--- src/rtl/program_loader_if.sv ---
// Program loader bus: byte-stream load handshake, load status and CU fetch port.
//   master : drives load_start/in_valid/in_byte/fetch_en/fetch_addr (stream source + CU)
//   slave  : the loader; drives in_ready/busy/done/err/word_count/fetch_data/fetch_valid
interface program_loader_if #(
    parameter int AW = 5,
    parameter int IW = 19
);
    logic          load_start;
    logic          in_valid;
    logic [7:0]    in_byte;
    logic          in_ready;
    logic          busy;
    logic          done;
    logic          err;
    logic [AW:0]   word_count;
    logic          fetch_en;
    logic [AW-1:0] fetch_addr;
    logic [IW-1:0] fetch_data;
    logic          fetch_valid;

    modport master (
        output load_start, in_valid, in_byte, fetch_en, fetch_addr,
        input  in_ready, busy, done, err, word_count, fetch_data, fetch_valid
    );

    modport slave (
        input  load_start, in_valid, in_byte, fetch_en, fetch_addr,
        output in_ready, busy, done, err, word_count, fetch_data, fetch_valid
    );
endinterface

--- src/rtl/program_loader.sv ---
// program_loader: packs a little-endian byte stream (3 bytes per word) into
// 19-bit instruction words, stores them in a DEPTH-entry single-port memory,
// then serves registered fetches to the control unit once loading is done.
// Ports:
//   clk  - rising-edge clock
//   rst  - synchronous active-high reset
//   bus  - program_loader_if.slave (load handshake, status, fetch port)
// Word layout: opcode[18:15] op1[14:10] op2[9:5] op3[4:0]; opcode 0 is HALT.
module program_loader #(
    parameter int DEPTH = 32,
    parameter int AW    = 5,
    parameter int IW    = 19
) (
    input  logic           clk,
    input  logic           rst,
    program_loader_if.slave bus
);
    localparam logic [2:0] S_IDLE = 3'd0;
    localparam logic [2:0] S_B0   = 3'd1;
    localparam logic [2:0] S_B1   = 3'd2;
    localparam logic [2:0] S_B2   = 3'd3;
    localparam logic [2:0] S_WR   = 3'd4;
    localparam logic [2:0] S_DONE = 3'd5;

    localparam logic [AW:0] DEPTH_W = (AW+1)'(DEPTH);

    logic [2:0]    state_q, state_d;
    logic [IW-1:0] word_q, word_d;
    logic [AW:0]   word_count_q, word_count_d;
    logic          err_q, err_d;
    logic [IW-1:0] fetch_data_q, fetch_data_d;
    logic          fetch_valid_q, fetch_valid_d;
    logic          mem_we;
    logic          in_ready;
    logic          accept;

    logic [IW-1:0] mem [DEPTH];

    // in_ready decodes the state flop only, never in_valid
    assign in_ready = (state_q == S_B0) || (state_q == S_B1) || (state_q == S_B2);
    assign accept   = bus.in_valid && in_ready;

    always_comb begin
        state_d       = state_q;
        word_d        = word_q;
        word_count_d  = word_count_q;
        err_d         = err_q;
        fetch_data_d  = fetch_data_q;
        fetch_valid_d = 1'b0;
        mem_we        = 1'b0;
        case (state_q)
            S_IDLE: begin
                if (bus.load_start) begin
                    state_d      = S_B0;
                    word_count_d = '0;
                    err_d        = 1'b0;
                end
            end
            S_B0: begin
                if (accept) begin
                    word_d[7:0] = bus.in_byte;
                    state_d     = S_B1;
                end
            end
            S_B1: begin
                if (accept) begin
                    word_d[15:8] = bus.in_byte;
                    state_d      = S_B2;
                end
            end
            S_B2: begin
                if (accept) begin
                    // Unused high bits of the last byte mean the stream is
                    // misaligned: drop this word and stop the load.
                    if (|bus.in_byte[7:IW-16]) begin
                        err_d   = 1'b1;
                        state_d = S_DONE;
                    end else begin
                        word_d[IW-1:16] = bus.in_byte[IW-17:0];
                        state_d         = S_WR;
                    end
                end
            end
            S_WR: begin
                mem_we       = 1'b1;
                word_count_d = word_count_q + 1'b1;
                // HALT is stored and counted, then the load ends
                if (word_q[IW-1:IW-4] == 4'b0000 || word_count_d == DEPTH_W)
                    state_d = S_DONE;
                else
                    state_d = S_B0;
            end
            S_DONE: begin
                if (bus.fetch_en) begin
                    fetch_valid_d = 1'b1;
                    // Addresses past the loaded program read as HALT
                    if ({1'b0, bus.fetch_addr} < word_count_q)
                        fetch_data_d = mem[bus.fetch_addr];
                    else
                        fetch_data_d = '0;
                end
                if (bus.load_start) begin
                    state_d      = S_B0;
                    word_count_d = '0;
                    err_d        = 1'b0;
                end
            end
            default: state_d = S_IDLE;
        endcase
    end

    always_ff @(posedge clk) begin
        if (rst) begin
            state_q       <= S_IDLE;
            word_q        <= '0;
            word_count_q  <= '0;
            err_q         <= 1'b0;
            fetch_data_q  <= '0;
            fetch_valid_q <= 1'b0;
        end else begin
            state_q       <= state_d;
            word_q        <= word_d;
            word_count_q  <= word_count_d;
            err_q         <= err_d;
            fetch_data_q  <= fetch_data_d;
            fetch_valid_q <= fetch_valid_d;
        end
    end

    // Contents are deliberately not reset; word_count=0 makes them unreachable
    always_ff @(posedge clk) begin
        if (mem_we && !rst)
            mem[word_count_q[AW-1:0]] <= word_q;
    end

    assign bus.in_ready    = in_ready;
    assign bus.busy        = in_ready || (state_q == S_WR);
    assign bus.done        = (state_q == S_DONE);
    assign bus.err         = err_q;
    assign bus.word_count  = word_count_q;
    assign bus.fetch_data  = fetch_data_q;
    assign bus.fetch_valid = fetch_valid_q;
endmodule

--- src/flat_wrapper.sv ---
// flat-port wrapper written by rule: the top's interface ports become plain ports
module program_loader_flat 
#(
    parameter int DEPTH = 32,
    parameter int AW    = 5,
    parameter int IW    = 19
)
  (clk, rst, bus_load_start, bus_in_valid, bus_in_byte, bus_fetch_en, bus_fetch_addr, bus_in_ready, bus_busy, bus_done, bus_err, bus_word_count, bus_fetch_data, bus_fetch_valid);
  program_loader_if #(.AW(AW), .IW(IW)) bus_i ();
  input  logic clk;
  input  logic rst;
  input wire logic [$bits(bus_i.load_start)-1:0] bus_load_start;
  input wire logic [$bits(bus_i.in_valid)-1:0] bus_in_valid;
  input wire logic [$bits(bus_i.in_byte)-1:0] bus_in_byte;
  input wire logic [$bits(bus_i.fetch_en)-1:0] bus_fetch_en;
  input wire logic [$bits(bus_i.fetch_addr)-1:0] bus_fetch_addr;
  output wire logic [$bits(bus_i.in_ready)-1:0] bus_in_ready;
  output wire logic [$bits(bus_i.busy)-1:0] bus_busy;
  output wire logic [$bits(bus_i.done)-1:0] bus_done;
  output wire logic [$bits(bus_i.err)-1:0] bus_err;
  output wire logic [$bits(bus_i.word_count)-1:0] bus_word_count;
  output wire logic [$bits(bus_i.fetch_data)-1:0] bus_fetch_data;
  output wire logic [$bits(bus_i.fetch_valid)-1:0] bus_fetch_valid;
  assign bus_i.load_start = bus_load_start;
  assign bus_i.in_valid = bus_in_valid;
  assign bus_i.in_byte = bus_in_byte;
  assign bus_i.fetch_en = bus_fetch_en;
  assign bus_i.fetch_addr = bus_fetch_addr;
  assign bus_in_ready = bus_i.in_ready;
  assign bus_busy = bus_i.busy;
  assign bus_done = bus_i.done;
  assign bus_err = bus_i.err;
  assign bus_word_count = bus_i.word_count;
  assign bus_fetch_data = bus_i.fetch_data;
  assign bus_fetch_valid = bus_i.fetch_valid;
  program_loader #(.DEPTH(DEPTH), .AW(AW), .IW(IW)) u_core (.clk(clk), .rst(rst), .bus(bus_i));
endmodule
--- config.mk ---
export PLATFORM = ihp-sg13g2
export DESIGN_NAME = program_loader_flat
export DESIGN_NICKNAME = d
export VERILOG_FILES = /design/src/rtl/program_loader_if.sv /design/src/rtl/program_loader.sv /design/src/flat_wrapper.sv
export SDC_FILE = /design/constraint.sdc
export NUM_CORES = 1
export LEC_CHECK = 0
export BUFFER_PORTS_ARGS = -buffer_cell sg13g2_buf_4
export CAP_MARGIN = 25
export CORE_UTILIZATION = 23
export CTS_BUF_LIST = sg13g2_buf_2
export DETAILED_ROUTE_END_ITERATION = 6
export HOLD_SLACK_MARGIN = 0.05
export PLACE_DENSITY = 0.33
export SKIP_LAST_GASP = 1
export SLEW_MARGIN = 20
export SYNTH_ARGS = -nofsm -noshare
export SYNTH_HDL_FRONTEND = slang
export SYNTH_SLANG_ARGS = --single-unit
--- constraint.sdc ---
create_clock -name clk -period 2.3 [get_ports clk]
set_input_delay 0.115 -clock clk [delete_from_list [all_inputs] [get_ports clk]]
set_output_delay 0.115 -clock clk [all_outputs]
set_load 0.01 [all_outputs]
--- ihp-sg13g2_excerpts/config.mk ---
# Excerpt of ihp-sg13g2/config.mk
# A value set with ?= is a default, which the design's own settings replace.
export DONT_USE_CELLS += \
sg13g2_lgcp_1 \
sg13g2_sighold \
sg13g2_slgcp_1 \
sg13g2_dfrbp_2
export IO_PLACER_V ?= Metal2
export IO_PLACER_H ?= Metal3
export MIN_ROUTING_LAYER    ?= Metal2
export MAX_ROUTING_LAYER    ?= Metal5
--- ihp-sg13g2_excerpts/tech.lef ---
# Excerpt of ihp-sg13g2/lef/sg13g2_tech.lef
LAYER Metal1
  TYPE ROUTING ;
  DIRECTION HORIZONTAL ;
  PITCH 0.42 ;
  WIDTH 0.16 ;
END Metal1
LAYER Metal2
  TYPE ROUTING ;
  DIRECTION VERTICAL ;
  PITCH 0.48 ;
  WIDTH 0.20 ;
END Metal2
LAYER Metal3
  TYPE ROUTING ;
  DIRECTION HORIZONTAL ;
  PITCH 0.42 ;
  WIDTH 0.20 ;
END Metal3
LAYER Metal4
  TYPE ROUTING ;
  DIRECTION VERTICAL ;
  PITCH 0.48 ;
  WIDTH 0.20 ;
END Metal4
LAYER Metal5
  TYPE ROUTING ;
  DIRECTION HORIZONTAL ;
  PITCH 0.42 ;
  WIDTH 0.20 ;
END Metal5
# Excerpt of ihp-sg13g2/lef/sg13g2_stdcell.lef
SITE CoreSite
  CLASS CORE ;
  SIZE 0.48 BY 3.78 ;
END CoreSite
--- ihp-sg13g2_excerpts/setRC.tcl ---
# Excerpt of ihp-sg13g2/setRC.tcl
# Resistance in kohm and capacitance in pF, per um of wire. Final timing uses extracted values instead.
set_layer_rc -layer Metal2 -resistance 2.53519E-03 -capacitance 1.69121E-04
set_layer_rc -layer Metal3 -resistance 1.54329E-03 -capacitance 1.82832E-04
set_layer_rc -layer Metal4 -resistance 6.31424E-04 -capacitance 1.66454E-04
set_layer_rc -layer Metal5 -resistance 6.84051E-04 -capacitance 8.57431E-05
set_wire_rc -signal -resistance 2.07259E-03 -capacitance 1.73072E-04
set_wire_rc -clock -resistance 2.48603E-03 -capacitance 1.44812E-04
--- ihp-sg13g2_excerpts/cells.lib ---
/* Parts of the Liberty data used for synthesis and timing (excerpt, values as in the source).
   Cells: for some kinds of gate, the type with the most instances after synthesis of run 1. It also
   covers part of the worst setup path after synthesis of run 1. Delay tables are given for some
   arcs of that path. Of an arc's conditions, only those that set its delay on the path are kept.
   Further tables are examples, with their first few index points only. Everything else is left out.
   */
/* ihp-sg13g2/lib/sg13g2_stdcell_typ_1p20V_25C.lib */
library (sg13g2_stdcell_typ_1p20V_25C) {
  delay_model : table_lookup;
  capacitive_load_unit (1,pf);
  leakage_power_unit : "1pW";
  time_unit : "1ns";
  voltage_unit : "1V";
  input_threshold_pct_fall : 50;
  input_threshold_pct_rise : 50;
  nom_temperature : 25;
  nom_voltage : 1.2;
  output_threshold_pct_fall : 50;
  output_threshold_pct_rise : 50;
  slew_lower_threshold_pct_fall : 20;
  slew_lower_threshold_pct_rise : 20;
  slew_upper_threshold_pct_fall : 80;
  slew_upper_threshold_pct_rise : 80;
  operating_conditions (sg13g2_stdcell_typ_1p20V_25C) {
    process : 1;
    temperature : 25;
    voltage : 1.2;
  }
  power_lut_template (POWER_7x7ds1) {
    variable_1 : input_transition_time;
    variable_2 : total_output_net_capacitance;
  }
  lu_table_template (TIMING_DELAY_7x7ds1) {
    variable_1 : input_net_transition;
    variable_2 : total_output_net_capacitance;
  }
  power_lut_template (passive_POWER_7x1ds1) {
    variable_1 : input_transition_time;
  }
  cell (sg13g2_and3_1) {
    area : 12.7008;
    pin (X) {
      direction : "output";
      function : "(A*B*C)";
      timing () {
        related_pin : "B";
        timing_sense : positive_unate;
        timing_type : combinational;
        cell_rise (TIMING_DELAY_7x7ds1) {
          index_1 ("0.0186, 0.0966, 0.174, 0.3294, 0.6408, 1.263, 2.5074");
          index_2 ("0.001, 0.0234, 0.039, 0.0648, 0.108, 0.18, 0.3");
          values ( \
            "0.0991048, 0.174572, 0.218677, 0.290269, 0.409874, 0.608918, 0.940411", \
            "0.129781, 0.205969, 0.250111, 0.321909, 0.441341, 0.640349, 0.971786", \
            "0.152556, 0.230409, 0.27465, 0.346648, 0.466386, 0.665333, 0.997062", \
            "0.186527, 0.267492, 0.311633, 0.383739, 0.503387, 0.701837, 1.03332", \
            "0.234867, 0.322889, 0.367178, 0.438386, 0.558913, 0.758174, 1.09012", \
            "0.300565, 0.402416, 0.448567, 0.520572, 0.640538, 0.838875, 1.17102", \
            "0.391261, 0.51569, 0.567002, 0.641074, 0.761564, 0.960369, 1.2917" \
          );
        }
      }
    }
    pin (A) {
      direction : "input";
      capacitance : 0.00253572;
    }
    pin (B) {
      direction : "input";
      capacitance : 0.00251441;
    }
    pin (C) {
      direction : "input";
      capacitance : 0.00252248;
    }
  }
  cell (sg13g2_buf_1) {
    area : 7.2576;
    cell_leakage_power : 110.317;
    pin (X) {
      direction : "output";
      function : "A";
    }
    pin (A) {
      direction : "input";
      capacitance : 0.00226339;
    }
  }
  cell (sg13g2_dfrbpq_1) {
    area : 48.9888;
    cell_leakage_power : 510.516;
    pin (Q) {
      direction : "output";
      function : "IQ";
      timing () {
        related_pin : "CLK";
        timing_sense : non_unate;
        timing_type : rising_edge;
        cell_rise (TIMING_DELAY_7x7ds1) {
          index_1 ("0.0186, 0.0966, 0.174, 0.3294, 0.6408, 1.263, 2.5074");
          index_2 ("0.001, 0.0234, 0.039, 0.0648, 0.108, 0.18, 0.3");
          values ( \
            "0.156312, 0.221556, 0.264872, 0.336742, 0.456284, 0.655461, 0.98727", \
            "0.193883, 0.259702, 0.303134, 0.374646, 0.494267, 0.693571, 1.02603", \
            "0.219552, 0.28525, 0.328671, 0.400172, 0.519756, 0.718981, 1.05283", \
            "0.258003, 0.323679, 0.367198, 0.438686, 0.558207, 0.75734, 1.0894", \
            "0.313349, 0.378983, 0.422406, 0.494019, 0.613563, 0.812697, 1.14462", \
            "0.389671, 0.455303, 0.498808, 0.570266, 0.689911, 0.889149, 1.22102", \
            "0.492522, 0.55849, 0.601935, 0.673454, 0.793027, 0.992345, 1.32417" \
          );
        }
      }
    }
    pin (CLK) {
      direction : "input";
      capacitance : 0.00276968;
      internal_power () {
        rise_power (passive_POWER_7x1ds1) {
          index_1 ("0.0186, 0.0966");
          values ( \
            "0.0110468, 0.0106605" \
          );
        }
      }
    }
    pin (D) {
      direction : "input";
      capacitance : 0.00141962;
    }
    pin (RESET_B) {
      direction : "input";
      capacitance : 0.00508666;
    }
    ff (IQ,IQN) {
      clear : "RESET_B'";
      clocked_on : "CLK";
      next_state : "D";
    }
  }
  cell (sg13g2_mux2_1) {
    area : 18.144;
    cell_leakage_power : 246.339;
    pin (X) {
      direction : "output";
      function : "(!S*A0)+(S*A1)";
      timing () {
        related_pin : "S";
        timing_sense : negative_unate;
        timing_type : combinational;
        when : "(A0 * !A1)";
        cell_fall (TIMING_DELAY_7x7ds1) {
          index_1 ("0.0186, 0.0966, 0.174, 0.3294, 0.6408, 1.263, 2.5074");
          index_2 ("0.001, 0.0234, 0.039, 0.0648, 0.108, 0.18, 0.3");
          values ( \
            "0.138607, 0.204684, 0.240811, 0.299048, 0.395457, 0.555442, 0.821987", \
            "0.171992, 0.237997, 0.274246, 0.332492, 0.428918, 0.58914, 0.855724", \
            "0.193266, 0.259153, 0.295551, 0.353757, 0.450214, 0.610351, 0.876965", \
            "0.223782, 0.289763, 0.326061, 0.384371, 0.480781, 0.640974, 0.90745", \
            "0.268417, 0.334422, 0.370815, 0.429111, 0.525507, 0.685743, 0.952196", \
            "0.330238, 0.396961, 0.433315, 0.491585, 0.588106, 0.748273, 1.01484", \
            "0.412935, 0.481315, 0.517845, 0.576458, 0.672935, 0.833431, 1.0999" \
          );
        }
      }
      internal_power () {
        related_pin : "S";
        rise_power (POWER_7x7ds1) {
          index_1 ("0.0186, 0.0966");
          index_2 ("0.001, 0.0234, 0.039");
          values ( \
            "0.00907677, 0.00945737, 0.00948487", \
            "0.00898543, 0.00934673, 0.00940513" \
          );
        }
      }
    }
    pin (A0) {
      direction : "input";
      capacitance : 0.00278055;
    }
    pin (A1) {
      direction : "input";
      capacitance : 0.00288461;
    }
    pin (S) {
      direction : "input";
      capacitance : 0.00505031;
    }
  }
}
; ---- Cells and area after synthesis of run 1, for the excerpt's cell types
[synth_cell_usage]
columns = cell_type, count, area_um2
row1 = mux2_1, 664, 12047.6
row2 = dfrbpq_1, 657, 32185.6
row3 = buf_1, 102, 740.3
row4 = and3_1, 2, 25.4
row5 = other types (34), 792, 11522.8
row6 = total, 2217, 56521.7

; ---- Cell delays on the worst setup path before layout of run 1
; Ideal clock, no wire load.
[synth_path_start]
path_kind = reg-to-reg
launch_clk_at_ns = 0.0000
[synth_arcs]
columns = cell_type, arc, edges, input_transition_ns, output_load_pF, arc_delay_ns
row1 = dfrbpq_1, CLK to Q, rise to rise, 0.0000, 0.0087, 0.1698
row2 = buf_8, A to X, rise to rise, 0.0467, 0.0080, 0.0723
row3 = nor2b_2, B_N to Y, rise to rise, 0.0191, 0.0165, 0.1247
row4 = nor2b_2, B_N to Y, rise to rise, 0.0873, 0.0087, 0.1348
row5 = buf_8, A to X, rise to rise, 0.0567, 0.0143, 0.0796
row6 = and3_2, B to X, rise to rise, 0.0226, 0.0087, 0.1377
row7 = buf_8, A to X, rise to rise, 0.0454, 0.0236, 0.0777
row8 = and3_1, B to X, rise to rise, 0.0265, 0.0087, 0.1282
row9 = buf_8, A to X, rise to rise, 0.0546, 0.0546, 0.0944
row10 = buf_8, A to X, rise to rise, 0.0416, 0.0510, 0.0867
row11 = mux2_1, S to X, rise to fall, 0.0394, 0.0014, 0.1488
[synth_path_end]
arrival_ns = 1.2547
required_time_ns = 2.1778
path_slack_ns = 0.9230

==> results.ini, run 1 <==
[setup_path]
end_kind=flip-flop
critPathLaunchType=flip-flop
timing.rr.end=u_core.word_q[16]$_SDFFE_PP0P_
path_class=flip-flop to flip-flop
cp_max_fo=7
crit_top_cell=dlygate4sd3_1
endpoint=u_core.word_q[16]$_SDFFE_PP0P_
crit_required_ns=2.95
crit_chain=buf_1 -> nor2_1 -> nand2_1 -> nor2_1 -> dlygate4sd3_1 -> nand2_1 -> dlygate4sd3_1 -> a21oi_1 -> dlygate4sd3_1
critPathMaxStageDelay_ns=0.42
reg2reg_depth=9
slowest_stage=dlygate4sd3_1
reg2reg_from=u_core.state_q[2]$_SDFFE_PP0P_
arrival_ns=2.80
rrSetupSlack_ns=0.15
startpoint=u_core.state_q[2]$_SDFFE_PP0P_

[placement]
dp_cells=3020
globalplace.congestion=0.464
dpl-instance-area_mm2=0.0620
place_ws_ns=0.328
dp_hpwl_mm=108
port_buffers=47

[route]
drcViolationCount=0
ant_nets=0
firstDrtPassIters=4
vias_per_cell=5.72
num_vias=19400
drt_iter0_drc=648
wl_mm=145
wire_per_inst_um=42.9

[yosys]
yosys-top-cells-count=mux2_1 (664), dfrbpq_1 (657), mux4_1 (124), buf_1 (102), o21ai_1 (95)
yosysTopAreaCellShare_pct=56.9
synth.most_common_cell=mux2_1
yosysTopAreaCell=dfrbpq_1
synth_comb_area_leader=multiplexers
synth_ff_type=dfrbpq_1
synth_cell_type_count=38
synth-xor-area-share_pct=0.0770
syn_area_mm2=0.0565
synth_compound_area_share_pct=3.30
yosysWarnings=1
ys_ff_latch=657
syn_area_per_cell_um2=25.5
synth_cells=2217
synthSimpleGateAreaFrac_pct=4.90
ys_seq_area_share_pct=56.9
synth.area.mux_share_pct=29.7
synth_area_leaders=dfrbpq_1 (57%), mux2_1 (21%), mux4_1 (8.4%)

[global_routing]
grt_most_used_layer=Metal2
grt_pass1_vias=22100
metal4_usage_pct=0.0248
grt_max_degree=17
grtUsagemetal2_pct=14.9
grt_usage_pct=6.66
antenna_found_initial=2
grt.metal3_usage_pct=11.9
grt_overflow=0
grt_first_pass_wirelength_mm=202

[floorplan]
dieArea_mm2=0.282
dieHeight_um=531
core_mm2=0.243
n_tap_cell=0
initial_utilization_pct=23.2
io_pins=48
die_w_um=531
rows=130

[timing]
slew_viol_final=0
tns_ns=0
slew_headroom_pct=73.1
fin_crit_sh_pct=93.3
tightest_slew_ns=0.674
layout_min_cycle_time_ns=2.15
setup_viol=0
hold_viol=0
fin_ws_ns=0.155
max_freq_mhz=466
rsz0062_at_grt=false
fanout_violations=1
skew_ns=0.0486

[clocking]
cts.sinks=657
cts-root-buf=buf_2
clkSlewWorstSetupHoldPaths_ns=0.05
cts_max_level=5
cts_tree=done
post_cts.repair.setup_buffers=0
clk_latency_ns=0.81
clock_path_buffers=4
cts_resized=0
cts-buffers-inserted=231

[finish]
area_growth_pct=15.8
layout.cells.non_filler=3387
postLayoutCellArea_mm2=0.0654
diodes=0
nFillCells=16200
nets=3321
drive_gt1_share_pct=11.8

[power]
p_seq_share_pct=70.5
p_total_mw=21.9
clock_power_share_pct=25.0
pwr-share-comb_pct=4.5
ir_worst_vdd_mv=5.34
switching_share_pct=17.8
p_leak_nw=11400
power_switching_mw=3.89
power.density_mw_per_mm2=334
internal-power_mw=18.0

[outcome]
failed_checks=fanout limit
status=complete, but fails checks

[flow_run]
cap_violations=0

[hold_path]
min_path_type=input port to flip-flop

==> area by class of cell <==
class                           count  area, um2  area share (%)
Multi-Input combinational cell   1298      21400            32.8
Tie cell                          657       4770            7.29
Clock buffer                      241       2190            3.34
Clock inverter                     76        425           0.649
Inverter                           22        122           0.186
Timing Repair Buffer              436       4310            6.58
Sequential cell                   657      32200            49.2
==> registers in the layout (all words and copies together) (netlist names) <==
signal	cells
u_core.bus.err	1
u_core.bus.fetch_data	19
u_core.bus.fetch_valid	1
u_core.bus.word_count	6
u_core.mem	608
u_core.state_q	3
u_core.word_q	19
==> metal layers <==
metal	part of all wire [%]	wire length, um	vias up
Metal1	-	-	10200
Metal2	50	73100	9056
Metal3	48	70300	126
Metal4	1.1	1600	7
Metal5	0.13	188	-
==> per-stage QoR <==
stage	hold WS, ns	util, %
final	0.273	26.9
after global routing	0.0926	26.9
after CTS	0.146	26.9
after detailed placement	0.308	25.5
after global placement	0.306	25.5
after floorplan	0.221	-
==> critical path, delay by kind of cell (launching register included) <==
kind / cells / cell delay, ns
AOI/OAI and AO/OA: 1 / 0.06
buffers and inverters: 4 / 1.31
DFF: 1 / 0.19
and+or+nand+nor: 4 / 0.46
==> power by group through the flow <==
| stage | Clock [mW] | Sequential (mW) | Combinational, mW |
|---|---|---|---|
| after detailed placement | 0 | 15.7 | 0.947 |
| after global placement | 0 | 15.7 | 0.948 |
| after floorplan | 0 | 15.6 | 0.679 |
| final | 5.48 | 15.4 | 0.982 |
| after global routing | 6.23 | 15.4 | 1.09 |
| after CTS | 5.59 | 15.4 | 0.989 |
==> how the worst min path moves through the flow <==
stage / start / endpoint / slack (ns) / cells past startpoint
2_1_floorplan: bus_in_byte[0] / u_core.word_q[0]$_SDFFE_PP0P_ / 0.22 / 2
3_3_place_gp: u_core.mem[20][11]$_DFFE_PP_ / u_core.mem[20][11]$_DFFE_PP_ / 0.31 / 1
3_5_place_dp: bus_in_byte[3] / u_core.word_q[11]$_SDFFE_PP0P_ / 0.31 / 3
4_1_cts: rst / u_core.bus.fetch_data[11]$_SDFFE_PP0P_ / 0.15 / 5
5_1_grt: bus_in_byte[5] / u_core.state_q[0]$_SDFFE_PP0P_ / 0.09 / 7
6_report: bus_fetch_addr[4] / u_core.bus.fetch_data[13]$_SDFFE_PP0P_ / 0.27 / 5
==> kinds of logic after synthesis <==
kind of cell,after synthesis
and+or+nand+nor,320
muxes,788
other,1
DFF,657
AOI/OAI and AO/OA,187
buffers and inverters,261
xor gates and xnor gates,3
==> repair_timing <==
item                       4_1_cts  5_1_grt
hold buffers                    48        3
setup endpoints to repair        0        1
hold endpoints to repair       121        3
==> placed cells by master (no fill, tap or decap), drive strengths merged, types with 18 or more instances in the layout <==
| master | Yosys | layout |
|---|---|---|
| nor2b | 18 | 18 |
| buf | 239 | 627 |
| a21oi | 47 | 47 |
| dfrbpq | 657 | 657 |
| mux2 | 664 | 664 |
| o21ai | 95 | 95 |
| tiehi | 1 | 657 |
| nand2b | 50 | 50 |
| mux4 | 124 | 124 |
| nor2 | 72 | 72 |
| inv | 22 | 98 |
| dlygate4sd3 | 0 | 50 |
| nand3 | 24 | 24 |
| nand2 | 86 | 86 |
(Power assumes the default switching activity.)
==> run 2, diff against run 1 <==
==> constraint.sdc (replaced) <==
create_clock -name clk -period 2.3 [get_ports clk]
set_input_delay 0.345 -clock clk [delete_from_list [all_inputs] [get_ports clk]]
set_output_delay 0.345 -clock clk [all_outputs]
set_load 0.01 [all_outputs]
==> run 2 against run 1 <==
The run still ends with fanout limit unresolved. Via count up 0.18%. Flip-flop and latch count unchanged. Register-to-register slack better by 0.16 ns. Utilization about the same. Critical path depth unchanged. Sequential share of layout area down 0.090 points. Clock skew down 0.0025 ns. Final cell count up 0.41%. Highest routed layer is now Metal4.
==> results.ini, run 2 (synthesis results as in run 1) <==
[outcome]
status=complete, but fails checks  ; unchanged
failed_checks=fanout limit  ; unchanged

[setup_path]
crit_top_cell=dlygate4sd3_1  ; unchanged
cp_max_fo=8  ; was 7
endpoint=u_core.mem[17][8]$_DFFE_PP_  ; was u_core.word_q[16]$_SDFFE_PP0P_
slowest_stage=dlygate4sd3_1  ; unchanged
crit_family=buffers and inverters  ; unchanged
reg2reg_depth=8  ; was 9
arrival_ns=2.75  ; was 2.80 ns
startpoint=rst  ; was u_core.state_q[2]$_SDFFE_PP0P_
path_class=input port to flip-flop  ; was flip-flop to flip-flop
critPathBufInv=6  ; was 4
crit_chain=dlygate4sd3_1 -> dlygate4sd3_1 -> buf_4 -> dlygate4sd3_1 -> inv_1 -> and3_2 -> and3_1 -> buf_2 -> mux2_1  ; was buf_1 -> nor2_1 -> nand2_1 -> nor2_1 -> dlygate4sd3_1 -> nand2_1 -> dlygate4sd3_1 -> a21oi_1 -> dlygate4sd3_1
rrSetupSlack_ns=0.31  ; was 0.15 ns
critPathLaunchType=input port  ; was flip-flop
critPathMaxStageDelay_ns=0.42  ; about the same
reg2reg_from=u_core.state_q[2]$_SDFFE_PP0P_  ; unchanged
timing.rr.end=u_core.mem[28][2]$_DFFE_PP_  ; was u_core.word_q[16]$_SDFFE_PP0P_
end_kind=flip-flop  ; unchanged
crit_cells=9  ; unchanged
crit_required_ns=3.01  ; was 2.95 ns

[route]
wire_per_inst_um=41.6  ; was 42.9 um
wl_metal2_mm=70.8  ; was 73.1 mm
num_vias=19400  ; about the same
ant_nets=0  ; unchanged
vias_per_cell=5.70  ; was 5.72
top_layer=Metal4  ; was Metal5
route.metal4.wl_um=632  ; was 1.60 mm
drcViolationCount=0  ; unchanged
wl_mm=142  ; was 145 mm
route.metal3.wl_mm=70.1  ; was 70.3 mm
firstDrtPassIters=4  ; unchanged
drt_iter0_drc=725  ; was 648

[power]
ir_worst_vdd_mv=2.48  ; was 5.34 mV
p_leak_nw=11400  ; about the same
p_total_mw=21.8  ; was 21.9 mW
power.density_mw_per_mm2=333  ; was 334 mW/mm2

[finish]
final_common_cell=mux2_1  ; unchanged
final_cell_mix=mux2_1 (664), dfrbpq_1 (657), tiehi (657)  ; unchanged
nets=3316  ; was 3,321
area_growth_pct=16.0  ; was 15.8%
largest_reg_flops=608  ; unchanged
drive_gt1_share_pct=12.5  ; was 11.8%
nFillCells=16300  ; was 16,200

[floorplan]
dieHeight_um=531  ; unchanged
dieArea_mm2=0.282  ; unchanged
die_w_um=531  ; unchanged
n_tap_cell=0  ; unchanged
initial_utilization_pct=23.2  ; unchanged
io_pins=48  ; unchanged
core_mm2=0.243  ; unchanged
rows=130  ; unchanged

[timing]
layout_min_cycle_time_ns=2.04  ; was 2.15 ns
tns_ns=0  ; unchanged
rsz0062_at_grt=false  ; unchanged
setup_viol=0  ; unchanged
tightest_slew_ns=0.489  ; was 0.674 ns
hold_viol=0  ; unchanged
slew_viol_final=0  ; unchanged
fanout_violations=1  ; unchanged
fin_crit_sh_pct=88.5  ; was 93.3%
skew_ns=0.0462  ; was 0.0486 ns
slew_headroom_pct=80.5  ; was 73.1%
max_freq_mhz=491  ; was 466 MHz

[global_routing]
grt_overflow=0  ; unchanged
grt_max_degree=17  ; unchanged
grt_first_pass_wirelength_mm=198  ; was 202 mm
grt_pass1_vias=22000  ; was 22,100
antenna_found_initial=1  ; was 2
grt_usage_pct=6.50  ; was 6.66%

[clocking]
cts_resized=0  ; unchanged
cts_max_level=5  ; unchanged
clock_path_buffers=4  ; unchanged
cts-buffers-inserted=229  ; was 231
clkSlewWorstSetupHoldPaths_ns=0.05  ; about the same
clk_latency_ns=0.87  ; was 0.81 ns
cts-root-buf=buf_2  ; unchanged
cts_tree=done  ; unchanged
cts.sinks=657  ; unchanged

[hold_path]
min_path_type=input port to flip-flop  ; unchanged

[placement]
dp_hpwl_mm=105  ; was 108 mm
port_buffers=47  ; unchanged
globalplace.congestion=0.462  ; was 0.464

[flow_run]
cap_violations=0  ; unchanged

==> run 2: worst min-delay path by stage <==
stage	start	slack (ns)	to	depth (start not counted)
floorplan	u_core.bus.fetch_data[3]$_SDFFE_PP0P_	0.29	u_core.bus.fetch_data[3]$_SDFFE_PP0P_	2
global placement	u_core.bus.fetch_data[17]$_SDFFE_PP0P_	0.29	u_core.bus.fetch_data[17]$_SDFFE_PP0P_	2
detailed placement	u_core.bus.fetch_data[17]$_SDFFE_PP0P_	0.30	u_core.bus.fetch_data[17]$_SDFFE_PP0P_	2
CTS	bus_load_start	0.05	u_core.bus.err$_SDFFE_PP0P_	4
global route	bus_fetch_addr[1]	0.06	u_core.bus.fetch_data[9]$_SDFFE_PP0P_	7
finish	bus_fetch_addr[1]	0.17	u_core.bus.fetch_data[9]$_SDFFE_PP0P_	7
==> run 2: what timing repair did <==
action                     in CTS  in global routing
setup buffers                   0                  1
hold endpoints to repair       46                  5
setup endpoints to repair       0                  1
hold buffers                   32                  6
==> run 2: layout make-up <==
cell class	instances	area (um2)	area share, %
flip-flops and latches	657	32200	49.1
tie cells	657	4770	7.27
multi-input cells	1298	21400	32.7
inverters	22	122	0.185
diodes	2	10.9	0.0166
clock inverters	91	517	0.789
repair buffers	433	4330	6.60
clock buffers	241	2190	3.33
==> run 2: layer usage <==
| layer | GRT usage, % | vias to the layer above |
|---|---|---|
| Metal2 | 14.4 | 9125 |
| Metal4 | 0 | 0 |
| Metal3 | 11.8 | 78 |
| Metal1 | - | 10200 |
| Metal5 | 0 | - |
==> run 2: worst reg2reg max path: cells and delay by family, from the launching register on <==
kind | cells | stage delay [ns]
and+or+nand+nor | 4 | 0.88
muxes | 1 | 0.15
buffers and inverters | 3 | 0.63
DFF | 1 | 0.24
==> run 2: through the flow <==
step                      area, um2  hold slack (ns)  worst slack, ns  std cells  utilization, %
final                         65600            0.167            0.265       3401            26.9
after global routing          65600           0.0636           0.0689       3399            26.9
after CTS                     65400           0.0500            0.154       3392            26.9
after detailed placement      62200            0.300            0.175       3028            25.6
after global placement        62200            0.289            0.180       3028            25.6
after floorplan               61300            0.287            0.760       2873               -
==> run 2: where the power goes <==
part	internal, mW	switching (mW)
Clock	2.18	3.26
Sequential	15.4	0.0321
Combinational	0.435	0.538
Total	18.0	3.83
==> run 3, diff against run 2 <==
--- a/config.mk
+++ b/config.mk
@@ -5,13 +5,13 @@
 export SDC_FILE = /design/constraint.sdc
 export NUM_CORES = 1
 export LEC_CHECK = 0
-export BUFFER_PORTS_ARGS = -buffer_cell sg13g2_buf_4
+export BUFFER_PORTS_ARGS = -buffer_cell sg13g2_buf_2
 export CAP_MARGIN = 25
-export CORE_UTILIZATION = 23
+export CORE_UTILIZATION = 65
 export CTS_BUF_LIST = sg13g2_buf_2
 export DETAILED_ROUTE_END_ITERATION = 6
 export HOLD_SLACK_MARGIN = 0.05
-export PLACE_DENSITY = 0.33
+export PLACE_DENSITY = 0.82
 export SKIP_LAST_GASP = 1
 export SLEW_MARGIN = 20
 export SYNTH_ARGS = -nofsm -noshare
==> run 3 against run 2 <==
The flow still finishes with violations (fanout limit). Fmax fell by 4.9%. Sequential power barely moved. Power fell by 3.1%. Register-to-register slack worse by 0.15 ns. Clock skew rose by 0.0014 ns. Utilization is 48 points higher. Combinational power decreased by 6.9%. Clock power is 11% lower. Global-route usage grew 6.7 points. Critical path type is now flip-flop to flip-flop. Largest power group unchanged.
==> results.ini, run 3 (synthesis results as in run 1) <==
[route]
vias_per_cell=6.06  ; was 5.70
top_layer=Metal5  ; was Metal4
drt_iter0_drc=1175  ; was 725
route.metal4.wl_mm=4.17  ; was 632 um
wl_metal2_mm=57.4  ; was 70.8 mm
ant_nets=0  ; unchanged
route.metal3.wl_mm=49.2  ; was 70.1 mm
wire_per_inst_um=33.4  ; was 41.6 um
firstDrtPassIters=5  ; was 4
wl_mm=111  ; was 142 mm
num_vias=20100  ; was 19,400
drcViolationCount=0  ; unchanged

[timing]
skew_ns=0.0476  ; was 0.0462 ns
hold_viol=0  ; unchanged
fanout_violations=1  ; unchanged
rsz0062_at_grt=false  ; unchanged
slew_viol_final=0  ; unchanged
timing.hold.ws_ns=0.187  ; was 0.167 ns
fin_crit_sh_pct=93.0  ; was 88.5%
slew_headroom_pct=78.3  ; was 80.5%
fin_ws_ns=0.161  ; was 0.265 ns
max_freq_mhz=467  ; was 491 MHz
layout_min_cycle_time_ns=2.14  ; was 2.04 ns
tns_ns=0  ; unchanged
setup_viol=0  ; unchanged
tightest_slew_ns=0.544  ; was 0.489 ns

[finish]
postLayoutCellArea_mm2=0.0643  ; was 0.0656 mm2
nets=3241  ; was 3,316
final_common_cell=mux2_1  ; unchanged
area_growth_pct=13.7  ; was 16.0%
diodes=0  ; was 2
drive_gt1_share_pct=10.4  ; was 12.5%
final_util_pct=75.1  ; was 26.9%
seqCellArea_mm2=0.0322  ; unchanged
largest_reg_flops=608  ; unchanged
multi_input_comb_area_mm2=0.0214  ; unchanged
layout.cells.non_filler=3314  ; was 3,401
nFillCells=3310  ; was 16,300
final_cell_mix=mux2_1 (664), dfrbpq_1 (657), tiehi (657)  ; unchanged

[global_routing]
grt_usage_pct=13.2  ; was 6.50%
grt_pass1_vias=21200  ; was 22,000
antenna_found_initial=1  ; unchanged
grt_max_degree=17  ; unchanged
grt_first_pass_wirelength_mm=165  ; was 198 mm
grt_overflow=0  ; unchanged

[power]
power.density_mw_per_mm2=329  ; was 333 mW/mm2
p_total_mw=21.2  ; was 21.8 mW
p_leak_nw=1730  ; was 11,400 nW
ir_worst_vdd_mv=11.2  ; was 2.48 mV

[outcome]
status=complete, but fails checks  ; unchanged
failed_checks=fanout limit  ; unchanged

[setup_path]
crit_required_ns=2.89  ; was 3.01 ns
crit_family=simple AND/OR/NAND/NOR gates  ; was buffers and inverters
slowest_stage=nand2_1  ; was dlygate4sd3_1
cp_max_fo=8  ; unchanged
critPathMaxStageDelay_ns=0.52  ; was 0.42 ns
arrival_ns=2.73  ; was 2.75 ns
end_kind=flip-flop  ; unchanged
critPathBufInv=1  ; was 6
path_class=flip-flop to flip-flop  ; was input port to flip-flop
critPathLaunchType=flip-flop  ; was input port
crit_chain=nor2b_2 -> nand2b_2 -> nor4_2 -> nand2_1 -> buf_1 -> mux2_1  ; was dlygate4sd3_1 -> dlygate4sd3_1 -> buf_4 -> dlygate4sd3_1 -> inv_1 -> and3_2 -> and3_1 -> buf_2 -> mux2_1

[floorplan]
die_w_um=330  ; was 531 um
core_mm2=0.0856  ; was 0.243 mm2
io_pins=48  ; unchanged
dieHeight_um=330  ; was 531 um
dieArea_mm2=0.109  ; was 0.282 mm2
rows=77  ; was 130
initial_utilization_pct=66.0  ; was 23.2%
n_tap_cell=0  ; unchanged

[clocking]
cts_tree=done  ; unchanged
cts-buffers-inserted=201  ; was 229
clk_latency_ns=0.74  ; was 0.87 ns
cts_max_level=5  ; unchanged
clock_path_buffers=4  ; unchanged
clkSlewWorstSetupHoldPaths_ns=0.07  ; was 0.05 ns
cts-root-buf=buf_2  ; unchanged
cts.sinks=657  ; unchanged
post_cts.repair.setup_buffers=0  ; unchanged

[placement]
globalplace.congestion=0.490  ; was 0.462
place_ws_ns=0.260  ; was 0.175 ns
dpl-instance-area_mm2=0.0615  ; was 0.0622 mm2
port_buffers=47  ; unchanged
dp_hpwl_mm=82.4  ; was 105 mm
dp_cells=2998  ; was 3,028

[flow_run]
cap_violations=0  ; unchanged

[hold_path]
min_path_type=input port to flip-flop  ; unchanged

## run 3: cell count changes in the layout (fill, tap and decap cells not counted)
cell,before,now
buf_4,76,10
dlygate4sd3_1,38,22
buf_1,233,247
buf_2,318,308
inv_2,13,8
antennanp,2,0
inv_1,100,98
buf_8,9,8
inv_4,0,1
## run 3: power by group
| group | total, mW | internal [mW] | switching, mW |
|---|---|---|---|
| clock network | 4.87 | 1.91 | 2.96 |
| logic | 0.906 | 0.397 | 0.508 |
| registers | 15.4 | 15.4 | 0.0262 |
| total | 21.2 | 17.7 | 3.49 |
## run 3: final cells by class
type	instances	area share (%)
multi-input cells	1298	33.4
clock inverters	85	0.748
tie cells	657	7.42
clock buffers	209	2.95
flip-flops and latches	657	50.1
inverters	22	0.189
repair buffers	386	5.26
## run 3: layer usage
metal / vias up / track usage, %
Metal1: 10000 / -
Metal4: 7 / 0.553
Metal3: 566 / 21.5
Metal2: 9506 / 31.8
Metal5: - / 0
## run 3: path summary, 6_finish.rpt
path                                                from                                endpoint  slack, ns  cells after the start
setup / recovery          u_core.state_q[2]$_SDFFE_PP0P_            u_core.mem[12][10]$_DFFE_PP_       0.16                      6
hold / removal                         bus_fetch_addr[3]   u_core.bus.fetch_data[0]$_SDFFE_PP0P_       0.19                      6
hold reg to reg   u_core.bus.fetch_data[10]$_SDFFE_PP0P_  u_core.bus.fetch_data[10]$_SDFFE_PP0P_       0.31                      2
setup reg to reg          u_core.state_q[2]$_SDFFE_PP0P_            u_core.mem[12][10]$_DFFE_PP_       0.16                      6
## run 3: worst register-to-register path, stage by stage, from the launching register on
cell and delay (ns):
dfrbpq_1 0.24, nor2b_2 0.18, nand2b_2 0.18, nor4_2 0.39, nand2_1 0.53, buf_1 0.29, mux2_1 0.18
## run 3: what timing repair did
action	CTS	global route
gates resized for setup	0	0
hold buffers	22	0
hold endpoints to repair	34	0
